File: src/rtl/pea_ctrl.sv
// pea_ctrl: conv-tile sequencer for the PE array (weight load, ifm window fill, streamed compute).
// Optional perf counters are built in when PEA_CTRL_PERF_EN is defined.
module pea_ctrl #(
    parameter int COL    = 8,
    parameter int KH     = 3,
    parameter int PE_LAT = 2,
    parameter int CNT_W  = 8
) (
    input  logic             clk,
    input  logic             rstn,
    input  logic             start,
    input  logic [CNT_W-1:0] cfg_oc_num,
    input  logic [CNT_W-1:0] cfg_ic_num,
    input  logic [CNT_W-1:0] cfg_oh,
    input  logic             cfg_stride,
    input  logic             wgt_avail,
    input  logic             ifm_avail,
    output logic             stride,
    output logic             wgt_read,
    output logic             ifm_read,
    output logic [COL-1:0]   pvalid,
    output logic             ic_done,
    output logic             oc_done,
    output logic             busy,
    output logic             done,
`ifdef PEA_CTRL_PERF_EN
    output logic [31:0]      perf_busy_cyc,
    output logic [31:0]      perf_stall_cyc,
`endif
    output logic [2:0]       dbg_state
);

    localparam int KW = $clog2(KH + 1);

    typedef enum logic [2:0] {
        IDLE  = 3'd0,
        WLOAD = 3'd1,
        IFILL = 3'd2,
        COMP  = 3'd3,
        DRAIN = 3'd4
    } state_t;

    // Handshake: wgt_read/ifm_read are single-cycle pops, one cycle after avail was seen
    // high in the corresponding state; the source must hold a row whenever avail is high.
    state_t           state_q, state_d;
    logic             stride_q, stride_d;
    logic [CNT_W-1:0] oc_num_q, oc_num_d;
    logic [CNT_W-1:0] ic_num_q, ic_num_d;
    logic [CNT_W-1:0] oh_q, oh_d;
    logic [KW-1:0]    kcnt_q, kcnt_d;
    logic             sub_q, sub_d;
    logic [CNT_W:0]   row_q, row_d;
    logic [CNT_W:0]   ic_q, ic_d;
    logic [CNT_W:0]   oc_q, oc_d;
    logic             wgt_read_q, wgt_read_d;
    logic             ifm_read_q, ifm_read_d;
    logic             ic_done_q, ic_done_d;
    logic             oc_done_q, oc_done_d;
    logic             done_q, done_d;
    logic             busy_q;
    logic [PE_LAT:0]  sr_q;
    logic             inject;
    logic             accept;

    assign accept = (state_q == IDLE) && start;

    always_comb begin
        state_d    = state_q;
        stride_d   = stride_q;
        oc_num_d   = oc_num_q;
        ic_num_d   = ic_num_q;
        oh_d       = oh_q;
        kcnt_d     = kcnt_q;
        sub_d      = sub_q;
        row_d      = row_q;
        ic_d       = ic_q;
        oc_d       = oc_q;
        wgt_read_d = 1'b0;
        ifm_read_d = 1'b0;
        ic_done_d  = 1'b0;
        oc_done_d  = 1'b0;
        done_d     = 1'b0;
        inject     = 1'b0;
        case (state_q)
            IDLE: begin
                if (start) begin
                    stride_d = cfg_stride;
                    oc_num_d = cfg_oc_num;
                    ic_num_d = cfg_ic_num;
                    oh_d     = cfg_oh;
                    kcnt_d   = '0;
                    sub_d    = 1'b0;
                    row_d    = '0;
                    ic_d     = '0;
                    oc_d     = '0;
                    if ((cfg_oc_num == '0) || (cfg_ic_num == '0) || (cfg_oh == '0)) begin
                        done_d = 1'b1;
                    end else begin
                        state_d = WLOAD;
                    end
                end
            end
            WLOAD: begin
                if (wgt_avail) begin
                    wgt_read_d = 1'b1;
                    if (kcnt_q == KW'(KH - 1)) begin
                        kcnt_d  = '0;
                        state_d = IFILL;
                    end else begin
                        kcnt_d = kcnt_q + 1'b1;
                    end
                end
            end
            IFILL: begin
                if (ifm_avail) begin
                    ifm_read_d = 1'b1;
                    if (kcnt_q == KW'(KH - 1)) begin
                        // The completed window is output row 0 of the pass.
                        kcnt_d  = '0;
                        inject  = 1'b1;
                        sub_d   = 1'b0;
                        row_d   = {{CNT_W{1'b0}}, 1'b1};
                        state_d = (oh_q == {{(CNT_W-1){1'b0}}, 1'b1}) ? DRAIN : COMP;
                    end else begin
                        kcnt_d = kcnt_q + 1'b1;
                    end
                end
            end
            COMP: begin
                if (ifm_avail) begin
                    ifm_read_d = 1'b1;
                    if (sub_q == stride_q) begin
                        sub_d  = 1'b0;
                        inject = 1'b1;
                        row_d  = row_q + 1'b1;
                        if ((row_q + 1'b1) == {1'b0, oh_q}) begin
                            state_d = DRAIN;
                        end
                    end else begin
                        sub_d = 1'b1;
                    end
                end
            end
            DRAIN: begin
                // Only the stage feeding pvalid may still be set: that is the last beat.
                if (sr_q[PE_LAT-1:0] == '0) begin
                    ic_done_d = 1'b1;
                    row_d     = '0;
                    if ((ic_q + 1'b1) == {1'b0, ic_num_q}) begin
                        ic_d      = '0;
                        oc_done_d = 1'b1;
                        if ((oc_q + 1'b1) == {1'b0, oc_num_q}) begin
                            oc_d    = '0;
                            done_d  = 1'b1;
                            state_d = IDLE;
                        end else begin
                            oc_d    = oc_q + 1'b1;
                            state_d = WLOAD;
                        end
                    end else begin
                        ic_d    = ic_q + 1'b1;
                        state_d = WLOAD;
                    end
                end
            end
            default: state_d = IDLE;
        endcase
    end

    always_ff @(posedge clk) begin
        if (!rstn) begin
            state_q    <= IDLE;
            stride_q   <= 1'b0;
            oc_num_q   <= '0;
            ic_num_q   <= '0;
            oh_q       <= '0;
            kcnt_q     <= '0;
            sub_q      <= 1'b0;
            row_q      <= '0;
            ic_q       <= '0;
            oc_q       <= '0;
            wgt_read_q <= 1'b0;
            ifm_read_q <= 1'b0;
            ic_done_q  <= 1'b0;
            oc_done_q  <= 1'b0;
            done_q     <= 1'b0;
            busy_q     <= 1'b0;
            sr_q       <= '0;
        end else begin
            state_q    <= state_d;
            stride_q   <= stride_d;
            oc_num_q   <= oc_num_d;
            ic_num_q   <= ic_num_d;
            oh_q       <= oh_d;
            kcnt_q     <= kcnt_d;
            sub_q      <= sub_d;
            row_q      <= row_d;
            ic_q       <= ic_d;
            oc_q       <= oc_d;
            wgt_read_q <= wgt_read_d;
            ifm_read_q <= ifm_read_d;
            ic_done_q  <= ic_done_d;
            oc_done_q  <= oc_done_d;
            done_q     <= done_d;
            busy_q     <= (state_d != IDLE);
            sr_q       <= {sr_q[PE_LAT-1:0], inject};
        end
    end

`ifdef PEA_CTRL_PERF_EN
    logic [31:0] busy_cyc_q;
    logic [31:0] stall_cyc_q;
    logic        stall_now;

    assign stall_now = ((state_q == WLOAD) && !wgt_avail) ||
                       (((state_q == IFILL) || (state_q == COMP)) && !ifm_avail);

    always_ff @(posedge clk) begin
        if (!rstn) begin
            busy_cyc_q  <= '0;
            stall_cyc_q <= '0;
        end else if (accept) begin
            busy_cyc_q  <= '0;
            stall_cyc_q <= '0;
        end else begin
            if (busy_q && (busy_cyc_q != '1)) begin
                busy_cyc_q <= busy_cyc_q + 1'b1;
            end
            if (stall_now && (stall_cyc_q != '1)) begin
                stall_cyc_q <= stall_cyc_q + 1'b1;
            end
        end
    end

    assign perf_busy_cyc  = busy_cyc_q;
    assign perf_stall_cyc = stall_cyc_q;
`else
    logic unused_accept;
    assign unused_accept = accept;
`endif

    assign stride    = stride_q;
    assign wgt_read  = wgt_read_q;
    assign ifm_read  = ifm_read_q;
    assign pvalid    = {COL{sr_q[PE_LAT]}};
    assign ic_done   = ic_done_q;
    assign oc_done   = oc_done_q;
    assign busy      = busy_q;
    assign done      = done_q;
    assign dbg_state = state_q;

endmodule

File: config.mk
export PLATFORM = asap7
export DESIGN_NAME = pea_ctrl
export DESIGN_NICKNAME = d
export VERILOG_FILES = /design/src/rtl/pea_ctrl.sv
export SDC_FILE = /design/constraint.sdc
export NUM_CORES = 1
export LEC_CHECK = 0
export BUFFER_PORTS_ARGS = -buffer_cell BUFx2_ASAP7_75t_R
export CAP_MARGIN = 0
export CORE_MARGIN = 1
export CORE_UTILIZATION = 53
export CORNER = BC
export CTS_CLUSTER_SIZE = 40
export DETAILED_ROUTE_END_ITERATION = 10
export MAX_ROUTING_LAYER = M5
export PLACE_DENSITY = 0.77
export SLEW_MARGIN = 20
export SYNTH_ARGS = -nofsm -noshare
export SYNTH_HDL_FRONTEND = slang
export SYNTH_SLANG_ARGS = --single-unit
File: constraint.sdc
# times in ps, capacitances in fF
create_clock -name clk -period 320 [get_ports clk]
set_input_delay 64 -clock clk [delete_from_list [all_inputs] [get_ports clk]]
set_output_delay 64 -clock clk [all_outputs]
set_load 2 [all_outputs]
File: asap7_excerpts/config.mk
# Excerpt of asap7/config.mk
# A value set with ?= is a default, which the design's own settings replace.
export DONT_USE_CELLS          = *x1p*_ASAP7* *xp*_ASAP7*
export DONT_USE_CELLS          += SDF* ICG*
export MIN_ROUTING_LAYER       ?= M2
export MIN_CLK_ROUTING_LAYER   ?= M4
export MAX_ROUTING_LAYER       ?= M7
File: asap7_excerpts/tech.lef
# Excerpt of asap7/lef/asap7_tech_1x_201209.lef
LAYER M2
  TYPE ROUTING ;
  DIRECTION HORIZONTAL ;
  WIDTH 0.018 ;
  PITCH 0.045 0.036 ;
END M2
LAYER M3
  TYPE ROUTING ;
  DIRECTION VERTICAL ;
  PITCH 0.036 ;
  WIDTH 0.018 ;
END M3
LAYER M4
  TYPE ROUTING ;
  DIRECTION HORIZONTAL ;
  PITCH 0.048 ;
  WIDTH 0.024 ;
END M4
LAYER M5
  TYPE ROUTING ;
  DIRECTION VERTICAL ;
  PITCH 0.048 ;
  WIDTH 0.024 ;
END M5
LAYER M6
  TYPE ROUTING ;
  DIRECTION HORIZONTAL ;
  PITCH 0.064 ;
  WIDTH 0.032 ;
END M6
LAYER M7
  TYPE ROUTING ;
  DIRECTION VERTICAL ;
  PITCH 0.064 ;
  WIDTH 0.032 ;
  TYPE ROUTING ;
  DIRECTION VERTICAL ;
END M7
# Excerpt of asap7/lef/asap7sc7p5t_28_R_1x_220121a.lef
SITE asap7sc7p5t
  CLASS CORE ;
  SIZE 0.054 BY 0.270 ;
END asap7sc7p5t
File: asap7_excerpts/setRC.tcl
# Excerpt of asap7/setRC.tcl
# Resistance in kohm and capacitance in fF, per um of wire. Final timing uses extracted values instead.
set_layer_rc -layer M2 -resistance 4.62311E-02 -capacitance 1.84542E-01
set_layer_rc -layer M3 -resistance 3.63251E-02 -capacitance 1.53955E-01
set_layer_rc -layer M4 -resistance 2.03083E-02 -capacitance 1.89434E-01
set_layer_rc -layer M5 -resistance 1.93005E-02 -capacitance 1.71593E-01
set_layer_rc -layer M6 -resistance 1.18619E-02 -capacitance 1.76146E-01
set_layer_rc -layer M7 -resistance 1.25311E-02 -capacitance 1.47030E-01
set_wire_rc -signal -resistance 3.23151E-02 -capacitance 1.73323E-01
set_wire_rc -clock -resistance 5.13971E-02 -capacitance 1.44549E-01
File: asap7_excerpts/cells.lib
/* Excerpt of the cell library that the flow read, with its values unchanged. It holds, for a
   selection of cell families, the type with the most instances after synthesis of the first run.
   Some cells of the worst setup path after layout of the first run are included. Some of that
   path's arcs have their delay table, with only the index points near the path's slews and loads.
   Of an arc's conditions, only those that set its delay on the path are kept. Units and nominal
   conditions, the same in each file, are given once. Everything else is left out. */
/* asap7/lib/NLDM/asap7sc7p5t_AO_RVT_FF_nldm_211120.lib.gz */
library (asap7sc7p5t_AO_RVT_FF_nldm_211120) {
  delay_model : table_lookup;
  capacitive_load_unit (1,ff);
  leakage_power_unit : "1pW";
  time_unit : "1ps";
  voltage_unit : "1V";
  nom_temperature : 0;
  nom_voltage : 0.77;
  operating_conditions (PVT_0P77V_0C) {
    process : 1;
    temperature : 0;
    voltage : 0.77;
  }
  lu_table_template (delay_template_7x7_x1) {
    variable_1 : input_net_transition;
    variable_2 : total_output_net_capacitance;
  }
  cell (AO21x1_ASAP7_75t_R) {
    area : 0.08748;
    pin (Y) {
      direction : output;
      function : "(A1 * A2) + (B)";
      timing () {
        related_pin : "B";
        timing_sense : positive_unate;
        timing_type : combinational;
        when : "(!A1 * A2)";
        cell_rise (delay_template_7x7_x1) {
          index_1 ("5, 10, 20, 40");
          index_2 ("0.72, 1.44");
          values ( \
            "10.343, 12.4777", \
            "11.8318, 13.9384", \
            "13.9533, 16.1035", \
            "16.7949, 18.9545" \
          );
        }
      }
    }
    pin (A1) {
      direction : input;
      capacitance : 0.620008;
      rise_capacitance : 0.620008;
      fall_capacitance : 0.611597;
    }
    pin (A2) {
      direction : input;
      capacitance : 0.634173;
      rise_capacitance : 0.634173;
      fall_capacitance : 0.634001;
    }
    pin (B) {
      direction : input;
      capacitance : 0.634463;
      rise_capacitance : 0.626818;
      fall_capacitance : 0.634463;
    }
  }
}
/* asap7/lib/NLDM/asap7sc7p5t_INVBUF_RVT_FF_nldm_220122.lib.gz */
library (asap7sc7p5t_INVBUF_RVT_FF_nldm_211120) {
  cell (INVx1_ASAP7_75t_R) {
    area : 0.04374;
    leakage_power () {
      value : 32.6162;
    }
    pin (Y) {
      direction : output;
      function : "!A";
    }
    pin (A) {
      direction : input;
      capacitance : 0.683716;
      rise_capacitance : 0.683678;
      fall_capacitance : 0.683716;
    }
  }
}
/* asap7/lib/NLDM/asap7sc7p5t_OA_RVT_FF_nldm_211120.lib.gz */
library (asap7sc7p5t_OA_RVT_FF_nldm_211120) {
  lu_table_template (delay_template_7x7_x1) {
    variable_1 : input_net_transition;
    variable_2 : total_output_net_capacitance;
  }
  cell (OA211x2_ASAP7_75t_R) {
    area : 0.11664;
    leakage_power () {
      value : 109.87;
    }
    pin (Y) {
      direction : output;
      function : "(A1 * B * C) + (A2 * B * C)";
    }
    pin (A1) {
      direction : input;
      capacitance : 0.541166;
      rise_capacitance : 0.536639;
      fall_capacitance : 0.541166;
    }
    pin (A2) {
      direction : input;
      capacitance : 0.570419;
      rise_capacitance : 0.570067;
      fall_capacitance : 0.570419;
    }
    pin (B) {
      direction : input;
      capacitance : 0.437017;
      rise_capacitance : 0.437017;
      fall_capacitance : 0.430291;
    }
    pin (C) {
      direction : input;
      capacitance : 0.447261;
      rise_capacitance : 0.447261;
      fall_capacitance : 0.439142;
    }
  }
  cell (OA21x2_ASAP7_75t_R) {
    area : 0.10206;
    pin (Y) {
      direction : output;
      function : "(A1 * B) + (A2 * B)";
      timing () {
        related_pin : "A1";
        timing_sense : positive_unate;
        timing_type : combinational;
        cell_rise (delay_template_7x7_x1) {
          index_1 ("20, 40");
          index_2 ("2.88, 5.76, 11.52, 23.04");
          values ( \
            "22.6091, 26.9702, 34.9336, 50.287", \
            "26.8158, 31.2289, 39.2793, 54.6635" \
          );
        }
      }
    }
    pin (A1) {
      direction : input;
      capacitance : 0.618357;
      rise_capacitance : 0.61012;
      fall_capacitance : 0.618357;
    }
    pin (A2) {
      direction : input;
      capacitance : 0.64849;
      rise_capacitance : 0.64849;
      fall_capacitance : 0.648421;
    }
    pin (B) {
      direction : input;
      capacitance : 0.636321;
      rise_capacitance : 0.636321;
      fall_capacitance : 0.629252;
    }
  }
  cell (OAI21x1_ASAP7_75t_R) {
    area : 0.11664;
    pin (Y) {
      direction : output;
      function : "(!A1 * !A2) + (!B)";
      timing () {
        related_pin : "A1";
        timing_sense : negative_unate;
        timing_type : combinational;
        cell_rise (delay_template_7x7_x1) {
          index_1 ("10, 20");
          index_2 ("2.88, 5.76");
          values ( \
            "14.7337, 22.0504", \
            "17.9575, 25.3339" \
          );
        }
      }
    }
    pin (A1) {
      direction : input;
      capacitance : 1.23921;
      rise_capacitance : 1.23921;
      fall_capacitance : 1.22492;
    }
    pin (A2) {
      direction : input;
      capacitance : 1.07892;
      rise_capacitance : 1.07761;
      fall_capacitance : 1.07892;
    }
    pin (B) {
      direction : input;
      capacitance : 1.37889;
      rise_capacitance : 1.37827;
      fall_capacitance : 1.37889;
    }
  }
}
/* asap7/lib/NLDM/asap7sc7p5t_SIMPLE_RVT_FF_nldm_211120.lib.gz */
library (asap7sc7p5t_SIMPLE_RVT_FF_nldm_250407) {
  lu_table_template (delay_template_7x7) {
    variable_1 : input_net_transition;
    variable_2 : total_output_net_capacitance;
  }
  cell (AND3x1_ASAP7_75t_R) {
    area : 0.08748;
    cell_leakage_power : 64.4823;
    leakage_power () {
      value : 64.4823;
    }
    pin (Y) {
      direction : output;
      function : "(A * B * C)";
      timing () {
        related_pin : "B";
        timing_sense : positive_unate;
        timing_type : combinational;
        cell_fall (delay_template_7x7) {
          index_1 ("10, 20");
          index_2 ("1.44, 2.88, 5.76");
          values ( \
            "14.4225, 17.9346, 24.6822", \
            "17.1399, 20.6945, 27.4595" \
          );
        }
      }
    }
    pin (A) {
      direction : input;
      capacitance : 0.653322;
      rise_capacitance : 0.652422;
      fall_capacitance : 0.653322;
    }
    pin (B) {
      direction : input;
      capacitance : 0.612447;
      rise_capacitance : 0.612447;
      fall_capacitance : 0.601276;
    }
    pin (C) {
      direction : input;
      capacitance : 0.645417;
      rise_capacitance : 0.645417;
      fall_capacitance : 0.633478;
    }
  }
  cell (OR5x1_ASAP7_75t_R) {
    area : 0.11664;
    pin (Y) {
      direction : output;
      function : "(A) + (B) + (C) + (D) + (E)";
      timing () {
        related_pin : "B";
        timing_sense : positive_unate;
        timing_type : combinational;
        cell_fall (delay_template_7x7) {
          index_1 ("40, 80");
          index_2 ("1.44, 2.88, 5.76, 11.52");
          values ( \
            "37.9151, 43.0967, 51.6327, 66.4131", \
            "44.2135, 49.5397, 58.2588, 73.3213" \
          );
        }
      }
    }
    pin (A) {
      direction : input;
      capacitance : 0.56734;
      rise_capacitance : 0.56734;
      fall_capacitance : 0.565436;
    }
    pin (B) {
      direction : input;
      capacitance : 0.522478;
      rise_capacitance : 0.511084;
      fall_capacitance : 0.522478;
    }
    pin (C) {
      direction : input;
      capacitance : 0.520474;
      rise_capacitance : 0.508527;
      fall_capacitance : 0.520474;
    }
    pin (D) {
      direction : input;
      capacitance : 0.52088;
      rise_capacitance : 0.508005;
      fall_capacitance : 0.52088;
    }
    pin (E) {
      direction : input;
      capacitance : 0.561649;
      rise_capacitance : 0.547954;
      fall_capacitance : 0.561649;
    }
  }
}
/* asap7/lib/NLDM/asap7sc7p5t_SEQ_RVT_FF_nldm_220123.lib */
library (asap7sc7p5t_SEQ_RVT_FF_nldm_220123) {
  lu_table_template (delay_template_7x7) {
    variable_1 : input_net_transition;
    variable_2 : total_output_net_capacitance;
  }
  cell (DFFHQNx1_ASAP7_75t_R) {
    area : 0.2916;
    leakage_power () {
      value : 150.698;
    }
    pin (QN) {
      direction : output;
      function : "IQN";
      timing () {
        related_pin : "CLK";
        timing_sense : non_unate;
        timing_type : rising_edge;
        cell_fall (delay_template_7x7) {
          index_1 ("10, 20, 40");
          index_2 ("5.76, 11.52");
          values ( \
            "51.954, 66.7169", \
            "54.6668, 69.46", \
            "58.5865, 73.3693" \
          );
        }
      }
    }
    pin (CLK) {
      direction : input;
      capacitance : 0.52201;
      rise_capacitance : 0.517449;
      fall_capacitance : 0.52201;
    }
    pin (D) {
      direction : input;
      capacitance : 0.62135;
      rise_capacitance : 0.62135;
      fall_capacitance : 0.619256;
    }
    ff (IQN,IQNN) {
      clocked_on : "CLK";
      next_state : "!D";
    }
  }
}
The excerpt's cells in the synthesized netlist of the first run
instances and area
  library cell                   count  area (um^2)
  DFFHQNx1                       67     19.537
  INVx1                          58     2.537
  AND3x1                         42     3.674
  OA211x2                        34     3.966
  OA21x2                         29     2.960
  AO21x1                         23     2.012
  OR5x1                          8      0.933
  OAI21x1                        6      0.700
  types not in the excerpt (30)  224    23.736
  total                          491    60.055

Slew, load and delay along the final worst setup path of the first run
Extracted parasitics: loads include the wires, and delays are computed at the effective capacitance, not at the whole load.

start of the path
  path kind = register to register
  launch clock arrival = 45.8 ps

arc by arc
  library cell  timing arc  edges       wire delay to the input (ps)  input transition (ps)  output load (fF)  cell delay (ps)
  DFFHQNx1      CLK->QN     rise->fall  0.0                           24.8                   7.15              59.0
  OR5x1         B->Y        fall->fall  0.6                           46.4                   5.25              51.0
  OR3x1         C->Y        fall->fall  0.3                           36.0                   2.20              29.2
  AND3x1        B->Y        fall->fall  0.2                           17.0                   1.95              17.5
  OAI21x1       A1->Y       fall->rise  0.2                           12.6                   5.14              21.2
  OA21x2        A1->Y       rise->rise  0.2                           36.0                   9.90              35.4
  AND5x1        E->Y        rise->rise  1.5                           35.8                   1.01              32.9
  AO21x1        B->Y        rise->rise  0.2                           14.1                   0.81              12.9

end of the path
  arrival = 308.2 ps
  required time = 358.2 ps
  setup slack = 50.0 ps

==> run_summary.xml, run 1 <==
<?xml version="1.0" encoding="UTF-8"?>
<metrics>
  <group name="cts">
    <metric name="postCtsSetupRepairBufs" unit="">0</metric>
    <metric name="tritoncts.num_buffers" unit="">9</metric>
    <metric name="cts_buffer_depth" unit="">2</metric>
    <metric name="cts_tree" unit="">built</metric>
    <metric name="post_cts.resized_instances" unit="">0</metric>
    <metric name="worstSkewPairLatency" unit="ps">47</metric>
    <metric name="htreeDepth" unit="">3</metric>
    <metric name="clk_root_buffer_cell" unit="">BUFx2_ASAP7_75t_R</metric>
    <metric name="post_cts_hold_buffer_count" unit="">0</metric>
    <metric name="numClockSinks" unit="">67</metric>
    <metric name="path_clk_slew" unit="ps">25</metric>
  </group>
  <group name="layout">
    <metric name="layout.cell_area.non_filler" unit="um^2">64.5</metric>
    <metric name="syn_to_final_growth" unit="%">7.36</metric>
    <metric name="layout-drive-gt1-share" unit="">0.417</metric>
    <metric name="postLayoutCoreUtil" unit="">0.578</metric>
    <metric name="final-instance-count-excl-fill" unit="">601</metric>
    <metric name="antenna_diode_count" unit="">0</metric>
    <metric name="finalNetCount" unit="">548</metric>
  </group>
  <group name="grt">
    <metric name="grt.total_usage" unit="">0.110</metric>
    <metric name="via_count_of_the_first_global_routing_pass" unit="">4093</metric>
    <metric name="maximum_number_of_pins_on_one_net_before_global_route_repair" unit="">66</metric>
    <metric name="global_route_wire_length_before_repair" unit="um">1820</metric>
    <metric name="overflow" unit="">0</metric>
  </group>
  <group name="critical_path">
    <metric name="path_max_fanout" unit="">13</metric>
    <metric name="cp.required" unit="ps">358</metric>
    <metric name="critPathKind" unit="">flop to flop</metric>
    <metric name="kind_of_launch_point_of_the_worst_setup_path" unit="">flop</metric>
    <metric name="worstSetupEndpointType" unit="">flop</metric>
    <metric name="worst-endpoint-arrival" unit="ps">308</metric>
  </group>
  <group name="yosys">
    <metric name="post_synth_and_or_nand_nor_area_fraction" unit="">0.271</metric>
    <metric name="synth.lib_cells_used.distinct" unit="">38</metric>
    <metric name="main_combinational_cell_family_by_area_after_synthesis" unit="">simple AND/OR/NAND/NOR gates</metric>
    <metric name="synth-async-reset-ratio" unit="">0</metric>
    <metric name="post_synthesis_area_per_instance" unit="um^2">0.122</metric>
    <metric name="post-synth-top-count-cell" unit="">DFFHQNx1_ASAP7_75t_R</metric>
    <metric name="synth.area.top_cells" unit="">DFFHQNx1_ASAP7_75t_R (33%), OA211x2_ASAP7_75t_R (6.6%), XNOR2x2_ASAP7_75t_R (6.1%)</metric>
    <metric name="yosys_warnings" unit="">1</metric>
    <metric name="yosysSeqAreaShare" unit="">0.325</metric>
    <metric name="synthXorXnorAreaFrac" unit="">0.0913</metric>
    <metric name="post-synth-top-area-cell" unit="">DFFHQNx1_ASAP7_75t_R</metric>
    <metric name="syn-instance-count" unit="">491</metric>
    <metric name="synth-compound-area-share" unit="">0.219</metric>
    <metric name="synth_top_flop_cell" unit="">DFFHQNx1_ASAP7_75t_R</metric>
    <metric name="netlist_area" unit="um^2">60.1</metric>
    <metric name="synth_nets" unit="">521</metric>
    <metric name="synth-adder-area-share" unit="">0</metric>
    <metric name="netlist.area_leader.share" unit="">0.325</metric>
    <metric name="ys_seq_elements" unit="">67</metric>
    <metric name="ys_top_cells_by_count" unit="">DFFHQNx1_ASAP7_75t_R (67), INVx1_ASAP7_75t_R (58), AND3x1_ASAP7_75t_R (42), OA211x2_ASAP7_75t_R (34)</metric>
  </group>
  <group name="die">
    <metric name="floorplan.initialDensity" unit="">0.539</metric>
    <metric name="core.rowCount" unit="">39</metric>
    <metric name="vertical_die_dimension" unit="um">12.6</metric>
    <metric name="x_dimension_of_the_die" unit="um">12.6</metric>
    <metric name="pin_count" unit="">48</metric>
    <metric name="die_area" unit="um^2">160</metric>
    <metric name="core" unit="um^2">111</metric>
  </group>
  <group name="routing">
    <metric name="drc" unit="">0</metric>
    <metric name="m2_length" unit="um">447</metric>
    <metric name="detail_route.wl_per_cell" unit="um">1.81</metric>
    <metric name="drt-initial-drc-count" unit="">140</metric>
    <metric name="detail_route.wirelength" unit="um">1090</metric>
    <metric name="drt_pre_antenna_iters" unit="">4</metric>
    <metric name="wl_m4" unit="um">70</metric>
    <metric name="antenna_left" unit="">0</metric>
    <metric name="dr_total_vias" unit="">4252</metric>
    <metric name="detail_route.vias_per_cell" unit="">7.07</metric>
    <metric name="m3_wire_length" unit="um">547</metric>
  </group>
  <group name="place">
    <metric name="io_buffer_count" unit="">47</metric>
    <metric name="detailed_place_hpwl" unit="um">795</metric>
    <metric name="placed_cells" unit="">585</metric>
    <metric name="globalplace.congestion" unit="">0.585</metric>
    <metric name="dpl_cell_area" unit="um^2">63.2</metric>
    <metric name="pre_cts_ws" unit="ps">52.7</metric>
  </group>
  <group name="sta">
    <metric name="clock-skew-final" unit="ps">4.46</metric>
    <metric name="slew-limit-headroom" unit="">0.633</metric>
    <metric name="timing.final.crit_share" unit="">0.844</metric>
    <metric name="rsz_0062_raised_after_global_routing" unit="">no</metric>
    <metric name="highest_clock_rate" unit="MHz">3700</metric>
    <metric name="fin_setup_tns" unit="ps">0</metric>
    <metric name="holdWs" unit="ps">31.7</metric>
    <metric name="final-hold-violation-count" unit="">0</metric>
    <metric name="tightest_slew" unit="ps">118</metric>
    <metric name="finalSetupViolations" unit="">0</metric>
    <metric name="finalCriticalPeriod" unit="ps">270</metric>
    <metric name="setup_slack" unit="ps">50.0</metric>
    <metric name="final-max-slew-violation-count" unit="">0</metric>
  </group>
  <group name="power">
    <metric name="ir_worst_vdd" unit="mV">3.53</metric>
    <metric name="power-per-cell-area" unit="mW/mm^2">9940</metric>
    <metric name="power" unit="mW">0.641</metric>
    <metric name="total_leakage_power" unit="nW">42.8</metric>
  </group>
  <group name="job">
    <metric name="max-cap-violations" unit="">0</metric>
  </group>
  <group name="worst_hold_path">
    <metric name="hold_path.class" unit="">input pin to flop</metric>
  </group>
  <group name="status">
    <metric name="outcome" unit="">finished clean</metric>
  </group>
</metrics>
==> power breakdown <==
part           internal, mW  switching [mW]  leakage, nW
registers             0.328          0.0118         10.9
logic                0.0622          0.0533         31.1
clock network        0.0731           0.113        0.832
==> critical path: stages (launching register included) <==
cell and delay [ps]:
DFFHQNx1_ASAP7_75t_R 59, OR5x1_ASAP7_75t_R 51, OR3x1_ASAP7_75t_R 29, AND3x1_ASAP7_75t_R 17, OAI21x1_ASAP7_75t_R 21, OA21x2_ASAP7_75t_R 35, AND5x1_ASAP7_75t_R 33, AO21x1_ASAP7_75t_R 13
==> kinds of logic after synthesis <==
kind of cell	Yosys count
DFF	67
xor gates and xnor gates	34
and+or+nand+nor	176
AOI/OAI and AO/OA	119
buffers and inverters	95
==> metal layers <==
layer / GRT usage / vias to the layer above / part of all wire
M4: 0.0192 / 29 / 0.064
M5: 0.0257 / 0 / 0.022
M2: 0.193 / 2282 / 0.41
M3: 0.172 / 197 / 0.50
M1: - / 1744 / -
M7: - / - / 0
M6: - / 0 / 0
==> cells in the final DEF, fill, tap and decap left out, types with 9 or more instances in the layout <==
cell type / n
AND2x2_ASAP7_75t_R: 24
AND3x1_ASAP7_75t_R: 42
AND4x1_ASAP7_75t_R: 10
AO21x1_ASAP7_75t_R: 23
BUFx2_ASAP7_75t_R: 59
DFFHQNx1_ASAP7_75t_R: 67
INVx1_ASAP7_75t_R: 58
NAND2x1_ASAP7_75t_R: 29
NOR2x1_ASAP7_75t_R: 15
OA211x2_ASAP7_75t_R: 34
OA21x2_ASAP7_75t_R: 29
OR2x2_ASAP7_75t_R: 15
OR3x1_ASAP7_75t_R: 13
OR4x1_ASAP7_75t_R: 11
XNOR2x2_ASAP7_75t_R: 23
XOR2x2_ASAP7_75t_R: 9
==> state kept, by name, summed over array words and instances, names as in the netlist <==
signal     cells
ic_done        1
sr_q           3
dbg_state      3
sub_q          1
done           1
oc_num_q       8
ic_num_q       8
row_q          9
stride         1
ifm_read       1
oc_done        1
ic_q           9
oc_q           9
kcnt_q         2
wgt_read       1
busy           1
oh_q           8
==> layout make-up <==
cell class	instances	area (um^2)
clock buffers	15	1.22
clock inverters	1	0.0729
fillers	584	47.0
inverters	59	2.60
multi-input cells	329	34.9
flip-flops and latches	67	19.5
well taps	78	2.27
repair buffers	52	3.86
==> path summary, 6_finish.rpt <==
| check | from | slack, ps | end | depth (start not counted) |
|---|---|---|---|---|
| setup / recovery | ic_q[1] | 50 | ic_q[4] | 7 |
| hold reg to reg | sr_q[1] | 50 | sr_q[2] | 2 |
| hold / removal | wgt_avail | 32 | wgt_read | 2 |
| setup reg to reg | ic_q[1] | 50 | ic_q[4] | 7 |
(Power assumes the default switching activity.)
==> run 2: changes to the inputs <==
--- a/config.mk
+++ b/config.mk
@@ -13,7 +13,7 @@
 export CTS_CLUSTER_SIZE = 40
 export DETAILED_ROUTE_END_ITERATION = 10
 export MAX_ROUTING_LAYER = M5
-export PLACE_DENSITY = 0.77
+export PLACE_DENSITY = 0.79
 export SLEW_MARGIN = 20
 export SYNTH_ARGS = -nofsm -noshare
 export SYNTH_HDL_FRONTEND = slang
==> constraint.sdc (replaced) <==
# times in ps, capacitances in fF
create_clock -name clk -period 230 [get_ports clk]
set_input_delay 46 -clock clk [delete_from_list [all_inputs] [get_ports clk]]
set_output_delay 46 -clock clk [all_outputs]
set_load 2 [all_outputs]
==> run 2 against run 1 <==
The flow now finishes with violations (negative setup slack). Via count grew 5.3%. Register-to-register slack worse by 53 ps. Global-route usage is 0.57 points higher. Fmax grew 16%. Critical path depth stayed put. Die area did not move. Clock power rose by 75%. Critical path type unchanged. Highest routed layer unchanged.
==> run_summary.xml, run 2 (synthesis results as in run 1) <==
<?xml version="1.0" encoding="UTF-8"?>
<metrics>
  <group name="layout">
    <metric name="layout-drive-gt1-share" unit="">0.463</metric>
    <metric name="antenna_diode_count" unit="">0</metric>
    <metric name="filler_cell_count" unit="">569</metric>
    <metric name="finalNetCount" unit="">587</metric>
    <metric name="mostFrequentLayoutCell" unit="">DFFHQNx1_ASAP7_75t_R</metric>
    <metric name="syn_to_final_growth" unit="%">14.2</metric>
    <metric name="commonest_non_fill_non_tap_cells_in_the_layout" unit="">DFFHQNx1_ASAP7_75t_R (65), INVx1_ASAP7_75t_R (58), BUFx2_ASAP7_75t_R (56), AND3x1_ASAP7_75t_R (42), BUFx3_ASAP7_75t_R (39)</metric>
    <metric name="layout_top_registers" unit="">ic_q x9, oc_q x9, row_q x9</metric>
    <metric name="postLayoutCoreUtil" unit="">0.615</metric>
  </group>
  <group name="die">
    <metric name="core" unit="um^2">111</metric>
    <metric name="floorplan.initialDensity" unit="">0.539</metric>
    <metric name="core.rowCount" unit="">39</metric>
    <metric name="pin_count" unit="">48</metric>
    <metric name="x_dimension_of_the_die" unit="um">12.6</metric>
    <metric name="die_area" unit="um^2">160</metric>
    <metric name="vertical_die_dimension" unit="um">12.6</metric>
  </group>
  <group name="routing">
    <metric name="detail_route.wl_per_cell" unit="um">1.79</metric>
    <metric name="detail_route.wirelength" unit="um">1150</metric>
    <metric name="antenna_left" unit="">0</metric>
    <metric name="m3_wire_length" unit="um">593</metric>
    <metric name="drt_pre_antenna_iters" unit="">4</metric>
    <metric name="wl_m4" unit="um">67</metric>
    <metric name="drc" unit="">0</metric>
    <metric name="dr_total_vias" unit="">4479</metric>
    <metric name="m2_length" unit="um">454</metric>
    <metric name="drt-initial-drc-count" unit="">108</metric>
    <metric name="detail_route.vias_per_cell" unit="">7.00</metric>
  </group>
  <group name="sta">
    <metric name="tightest_slew" unit="ps">85.3</metric>
    <metric name="finalSetupViolations" unit="">14</metric>
    <metric name="rsz_0062_raised_after_global_routing" unit="">yes</metric>
    <metric name="setup_slack" unit="ps">-3.25</metric>
    <metric name="finalCriticalPeriod" unit="ps">233</metric>
    <metric name="fin_setup_tns" unit="ps">-28.3</metric>
    <metric name="clock-skew-final" unit="ps">4.71</metric>
    <metric name="timing.final.crit_share" unit="">1.01</metric>
    <metric name="final-max-slew-violation-count" unit="">0</metric>
    <metric name="highest_clock_rate" unit="MHz">4290</metric>
    <metric name="final-hold-violation-count" unit="">0</metric>
    <metric name="slew-limit-headroom" unit="">0.734</metric>
  </group>
  <group name="cts">
    <metric name="path_clk_slew" unit="ps">26</metric>
    <metric name="post_cts_hold_buffer_count" unit="">0</metric>
    <metric name="tritoncts.num_buffers" unit="">9</metric>
    <metric name="cts_tree" unit="">built</metric>
    <metric name="htreeDepth" unit="">3</metric>
    <metric name="cts_buffer_depth" unit="">2</metric>
    <metric name="worstSkewPairLatency" unit="ps">48</metric>
    <metric name="clk_root_buffer_cell" unit="">BUFx2_ASAP7_75t_R</metric>
    <metric name="numClockSinks" unit="">67</metric>
  </group>
  <group name="status">
    <metric name="outcome" unit="">complete, but fails checks</metric>
    <metric name="failed_checks" unit="">negative setup slack</metric>
  </group>
  <group name="grt">
    <metric name="global_route_m3_usage" unit="">0.190</metric>
    <metric name="global_route.peak_usage_layer" unit="">M2</metric>
    <metric name="globalRoutem4Util" unit="">0.0183</metric>
    <metric name="maximum_number_of_pins_on_one_net_before_global_route_repair" unit="">66</metric>
    <metric name="via_count_of_the_first_global_routing_pass" unit="">4245</metric>
    <metric name="global_route_wire_length_before_repair" unit="um">1890</metric>
    <metric name="grt.total_usage" unit="">0.116</metric>
    <metric name="globalRoutem2Util" unit="">0.192</metric>
    <metric name="overflow" unit="">0</metric>
  </group>
  <group name="power">
    <metric name="power" unit="mW">0.968</metric>
    <metric name="total_leakage_power" unit="nW">49.2</metric>
    <metric name="ir_worst_vdd" unit="mV">5.61</metric>
    <metric name="power-per-cell-area" unit="mW/mm^2">14100</metric>
  </group>
  <group name="critical_path">
    <metric name="critPathKind" unit="">flop to flop</metric>
    <metric name="r2r_slack" unit="ps">-3</metric>
    <metric name="cp-startpoint" unit="">ic_q[1]</metric>
    <metric name="worst-endpoint-arrival" unit="ps">281</metric>
    <metric name="worst_r2r_path_depth" unit="">7</metric>
    <metric name="critical_path.reg2reg.endpoint" unit="">oc_q[2]</metric>
    <metric name="kind_of_launch_point_of_the_worst_setup_path" unit="">flop</metric>
    <metric name="critical_path.endpoint" unit="">oc_q[2]</metric>
    <metric name="cp.required" unit="ps">278</metric>
    <metric name="worstSetupEndpointType" unit="">flop</metric>
    <metric name="path_max_fanout" unit="">8</metric>
    <metric name="r2r-start" unit="">ic_q[1]</metric>
  </group>
  <group name="place">
    <metric name="detailed_place_hpwl" unit="um">876</metric>
    <metric name="globalplace.congestion" unit="">0.607</metric>
    <metric name="io_buffer_count" unit="">47</metric>
  </group>
  <group name="worst_hold_path">
    <metric name="hold_path.class" unit="">input pin to flop</metric>
  </group>
  <group name="job">
    <metric name="max-cap-violations" unit="">0</metric>
  </group>
</metrics>
run 2: changes by cell type in the layout (fill, tap and decap cells not counted), moves of 2 or more:
cell | before | now
INVx5_ASAP7_75t_R | 0 | 2
BUFx2_ASAP7_75t_R | 59 | 56
BUFx12_ASAP7_75t_R | 0 | 3
BUFx3_ASAP7_75t_R | 5 | 39
BUFx4f_ASAP7_75t_R | 3 | 0
DFFHQNx2_ASAP7_75t_R | 0 | 2
BUFx6f_ASAP7_75t_R | 0 | 4
DFFHQNx1_ASAP7_75t_R | 67 | 65
run 2: area by class of cell:
class                   instances  area, um^2  share of cell area
well taps                      78        2.27              0.0332
flip-flops and latches         67        19.6               0.285
clock buffers                  12        1.36              0.0198
inverters                      59        2.60              0.0378
repair buffers                 90        7.42               0.108
multi-input cells             330        35.0               0.511
clock inverters                 4       0.350             0.00510
run 2: repair_timing:
item | CTS | global route
pin swaps | 10 | 5
endpoints found under the setup margin | 10 | 16
cloned | 1 | 0
gates resized for setup | 1 | 0
endpoints found under the hold margin | 0 | 0
setup buffers | 2 | 2
run 2: critical path: stages (launching register included):
cell and delay [ps]:
DFFHQNx1_ASAP7_75t_R 43, OR5x2_ASAP7_75t_R 50, OR2x2_ASAP7_75t_R 24, XNOR2x1_ASAP7_75t_R 18
OA211x2_ASAP7_75t_R 27, OA211x2_ASAP7_75t_R 35, OA21x2_ASAP7_75t_R 18, AO21x2_ASAP7_75t_R 17
run 2: layer usage:
layer  vias up  share of wire
M7           -              0
M6           0              0
M5           0          0.027
M4          37          0.058
M3         193           0.52
M2        2425           0.40
M1        1824              -
run 2: through the flow:
step           cells  setup WS [ps]  instance area [um^2]  hold WS (ps)
5_1_grt          640          -8.41                  68.6          9.37
3_5_place_dp     619          -10.8                  66.4          47.5
3_3_place_gp     619          -5.97                  66.4          48.3
6_report         640          -3.25                  68.6          12.2
4_1_cts          638         -0.739                  68.4          10.5
2_1_floorplan    491          -9.45                  60.2          45.5
run 2: power by group:
part	total, mW	switching [mW]	internal (mW)	leakage [nW]
Combinational	0.171	0.0779	0.0929	36.8
Sequential	0.471	0.0153	0.456	11.0
Clock	0.326	0.174	0.152	1.34
Total	0.968	0.267	0.701	49.2
run 2: worst min path at each step:
stage	end	cells after the start	start	slack, ps
2_1_floorplan	wgt_read	1	wgt_avail	45
3_3_place_gp	sr_q[1]	2	sr_q[0]	48
3_5_place_dp	sr_q[1]	2	sr_q[0]	47
4_1_cts	wgt_read	2	wgt_avail	10
5_1_grt	wgt_read	2	wgt_avail	9
6_report	wgt_read	2	wgt_avail	12
==> run 3: changes to the inputs <==
--- a/config.mk
+++ b/config.mk
@@ -14,7 +14,8 @@
 export DETAILED_ROUTE_END_ITERATION = 10
 export MAX_ROUTING_LAYER = M5
 export PLACE_DENSITY = 0.79
-export SLEW_MARGIN = 20
+export SKIP_LAST_GASP = 1
+export SLEW_MARGIN = 5
 export SYNTH_ARGS = -nofsm -noshare
 export SYNTH_HDL_FRONTEND = slang
 export SYNTH_SLANG_ARGS = --single-unit
==> run 3 against run 2 <==
Critical path type unchanged. The run still ends with negative setup slack unresolved. Hold slack worse by 0.19 ps. Non-clock buffer count stayed put. First-iteration DRC count increased by 3.7%. Sequential share of layout area is the same. Setup slack is essentially flat. Total power hardly changed. Via count grew 0.54%. Fmax is essentially flat. Die area unchanged. Final area unchanged. Final cell count did not move.
==> run_summary.xml, run 3 (synthesis results as in run 1) <==
<?xml version="1.0" encoding="UTF-8"?>
<metrics>
  <group name="status">
    <metric name="outcome" unit="">complete, but fails checks</metric>
    <metric name="failed_checks" unit="">negative setup slack</metric>
  </group>
  <group name="routing">
    <metric name="m2_length" unit="um">451</metric>
    <metric name="drc" unit="">0</metric>
    <metric name="detail_route.vias_per_cell" unit="">7.04</metric>
    <metric name="wl_m4" unit="um">70</metric>
    <metric name="drt_pre_antenna_iters" unit="">4</metric>
    <metric name="detail_route.wl_per_cell" unit="um">1.79</metric>
    <metric name="drt-initial-drc-count" unit="">112</metric>
    <metric name="m3_wire_length" unit="um">591</metric>
    <metric name="dr_total_vias" unit="">4503</metric>
    <metric name="detail_route.wirelength" unit="um">1150</metric>
    <metric name="antenna_left" unit="">0</metric>
  </group>
  <group name="cts">
    <metric name="post_cts_hold_buffer_count" unit="">0</metric>
    <metric name="cts_tree" unit="">built</metric>
    <metric name="cts_buffer_depth" unit="">2</metric>
    <metric name="clk_root_buffer_cell" unit="">BUFx2_ASAP7_75t_R</metric>
    <metric name="htreeDepth" unit="">3</metric>
    <metric name="path_clk_slew" unit="ps">26</metric>
    <metric name="worstSkewPairLatency" unit="ps">48</metric>
    <metric name="numClockSinks" unit="">67</metric>
    <metric name="tritoncts.num_buffers" unit="">9</metric>
  </group>
  <group name="critical_path">
    <metric name="worst-endpoint-arrival" unit="ps">272</metric>
    <metric name="kind_of_launch_point_of_the_worst_setup_path" unit="">flop</metric>
    <metric name="critical_path.reg2reg.endpoint" unit="">ic_q[4]</metric>
    <metric name="r2r-start" unit="">ic_q[1]</metric>
    <metric name="critPathKind" unit="">flop to flop</metric>
    <metric name="cp.required" unit="ps">269</metric>
    <metric name="path_max_fanout" unit="">6</metric>
    <metric name="worst_r2r_path_depth" unit="">7</metric>
    <metric name="r2r_slack" unit="ps">-3</metric>
    <metric name="worstSetupEndpointType" unit="">flop</metric>
  </group>
  <group name="power">
    <metric name="p_comb_frac" unit="">0.176</metric>
    <metric name="power.switching" unit="mW">0.267</metric>
    <metric name="ir_worst_vdd" unit="mV">5.61</metric>
    <metric name="sw_ratio" unit="">0.276</metric>
    <metric name="p_int" unit="mW">0.701</metric>
    <metric name="power_frac_clock" unit="">0.337</metric>
    <metric name="power-per-cell-area" unit="mW/mm^2">14100</metric>
    <metric name="power" unit="mW">0.969</metric>
    <metric name="power.sequential.fraction" unit="">0.487</metric>
    <metric name="total_leakage_power" unit="nW">49.2</metric>
  </group>
  <group name="sta">
    <metric name="rsz_0062_raised_after_global_routing" unit="">yes</metric>
    <metric name="finalSetupViolations" unit="">13</metric>
    <metric name="clock-skew-final" unit="ps">4.69</metric>
    <metric name="final-hold-violation-count" unit="">0</metric>
    <metric name="final-max-slew-violation-count" unit="">0</metric>
    <metric name="slew-limit-headroom" unit="">0.737</metric>
    <metric name="highest_clock_rate" unit="MHz">4290</metric>
    <metric name="fin_setup_tns" unit="ps">-21.8</metric>
    <metric name="setup_slack" unit="ps">-3.21</metric>
    <metric name="tightest_slew" unit="ps">84.3</metric>
    <metric name="finalCriticalPeriod" unit="ps">233</metric>
    <metric name="timing.final.crit_share" unit="">1.01</metric>
  </group>
  <group name="place">
    <metric name="detailed_place_hpwl" unit="um">876</metric>
    <metric name="io_buffer_count" unit="">47</metric>
    <metric name="pre_cts_ws" unit="ps">-10.8</metric>
    <metric name="globalplace.congestion" unit="">0.607</metric>
    <metric name="placed_cells" unit="">619</metric>
  </group>
  <group name="layout">
    <metric name="layout-drive-gt1-share" unit="">0.463</metric>
    <metric name="antenna_diode_count" unit="">0</metric>
    <metric name="final-instance-count-excl-fill" unit="">640</metric>
    <metric name="commonest_non_fill_non_tap_cells_in_the_layout" unit="">DFFHQNx1_ASAP7_75t_R (65), INVx1_ASAP7_75t_R (58), BUFx2_ASAP7_75t_R (56), AND3x1_ASAP7_75t_R (42), BUFx3_ASAP7_75t_R (39)</metric>
    <metric name="syn_to_final_growth" unit="%">14.2</metric>
    <metric name="mostFrequentLayoutCell" unit="">DFFHQNx1_ASAP7_75t_R</metric>
    <metric name="layout_top_registers" unit="">ic_q x9, oc_q x9, row_q x9</metric>
    <metric name="finalNetCount" unit="">587</metric>
  </group>
  <group name="worst_hold_path">
    <metric name="hold-path-endpoint" unit="">wgt_read</metric>
    <metric name="holdCritStartpoint" unit="">wgt_avail</metric>
    <metric name="whs_path_depth" unit="">2</metric>
    <metric name="hold_path.class" unit="">input pin to flop</metric>
  </group>
  <group name="die">
    <metric name="vertical_die_dimension" unit="um">12.6</metric>
    <metric name="die_area" unit="um^2">160</metric>
    <metric name="x_dimension_of_the_die" unit="um">12.6</metric>
    <metric name="floorplan.initialDensity" unit="">0.539</metric>
    <metric name="pin_count" unit="">48</metric>
    <metric name="core.rowCount" unit="">39</metric>
    <metric name="core" unit="um^2">111</metric>
  </group>
  <group name="grt">
    <metric name="maximum_number_of_pins_on_one_net_before_global_route_repair" unit="">66</metric>
    <metric name="grt.total_usage" unit="">0.116</metric>
    <metric name="overflow" unit="">0</metric>
    <metric name="via_count_of_the_first_global_routing_pass" unit="">4246</metric>
    <metric name="global_route_wire_length_before_repair" unit="um">1890</metric>
  </group>
  <group name="job">
    <metric name="max-cap-violations" unit="">0</metric>
  </group>
</metrics>
run 3: cell counts in the layout (fill, tap and decap cells not counted):
Identical to the previous run, type by type.
run 3: final cells by class:
class                      count  area [um^2]
tap                           78         2.27
sequential                    67         19.6
clock buffer                  12         1.36
multi-input combinational    330         35.0
inverter                      59         2.60
fill                         569         42.9
timing repair buffer          90         7.42
clock inverter                 4        0.350
run 3: metrics by stage:
step	instance area [um^2]	hold WS, ps	utilization
6_report	68.6	12.0	0.615
5_1_grt	68.6	9.37	0.615
4_1_cts	68.4	10.5	0.614
3_5_place_dp	66.4	47.5	0.595
3_3_place_gp	66.4	48.3	0.595
2_1_floorplan	60.2	45.5	-
run 3: routing by layer:
metal  part of all wire  global-route usage
M7                    0                   -
M6                    0                   -
M5                0.027              0.0288
M4                0.061              0.0183
M3                 0.52               0.190
M2                 0.39               0.192
run 3: worst max path at each step:
stage	from	slack, ps	to
5_1_grt	ic_q[3]	-8	ic_q[1]
3_5_place_dp	ic_q[4]	-11	ic_q[4]
4_1_cts	ic_q[1]	-0.7	oc_q[2]
2_1_floorplan	ic_q[4]	-9	ic_q[5]
3_3_place_gp	ic_q[4]	-6	ic_q[4]
6_report	ic_q[1]	-3	ic_q[4]
run 3: what timing repair did:
| item | CTS | global route |
|---|---|---|
| pin swaps | 9 | 4 |
| gates resized for setup | 1 | 0 |
| setup buffers | 2 | 2 |
| cloned | 1 | 0 |
| endpoints found under the setup margin | 10 | 16 |
run 3: worst max-delay path, cell delays in order, from the launching register on:
cell and delay, ps:
DFFHQNx1_ASAP7_75t_R 42, OR5x2_ASAP7_75t_R 50, OR3x1_ASAP7_75t_R 27, AND3x1_ASAP7_75t_R 17
OAI21x1_ASAP7_75t_R 18, OA21x2_ASAP7_75t_R 26, AND5x1_ASAP7_75t_R 31, AO21x1_ASAP7_75t_R 12
run 3: power groups by stage:
stage	clock [mW]	sequential [mW]	combinational [mW]
2_1_floorplan	0	0.487	0.136
3_3_place_gp	0	0.489	0.166
3_5_place_dp	0	0.489	0.168
4_1_cts	0.329	0.472	0.169
5_1_grt	0.341	0.473	0.178
6_report	0.326	0.471	0.171
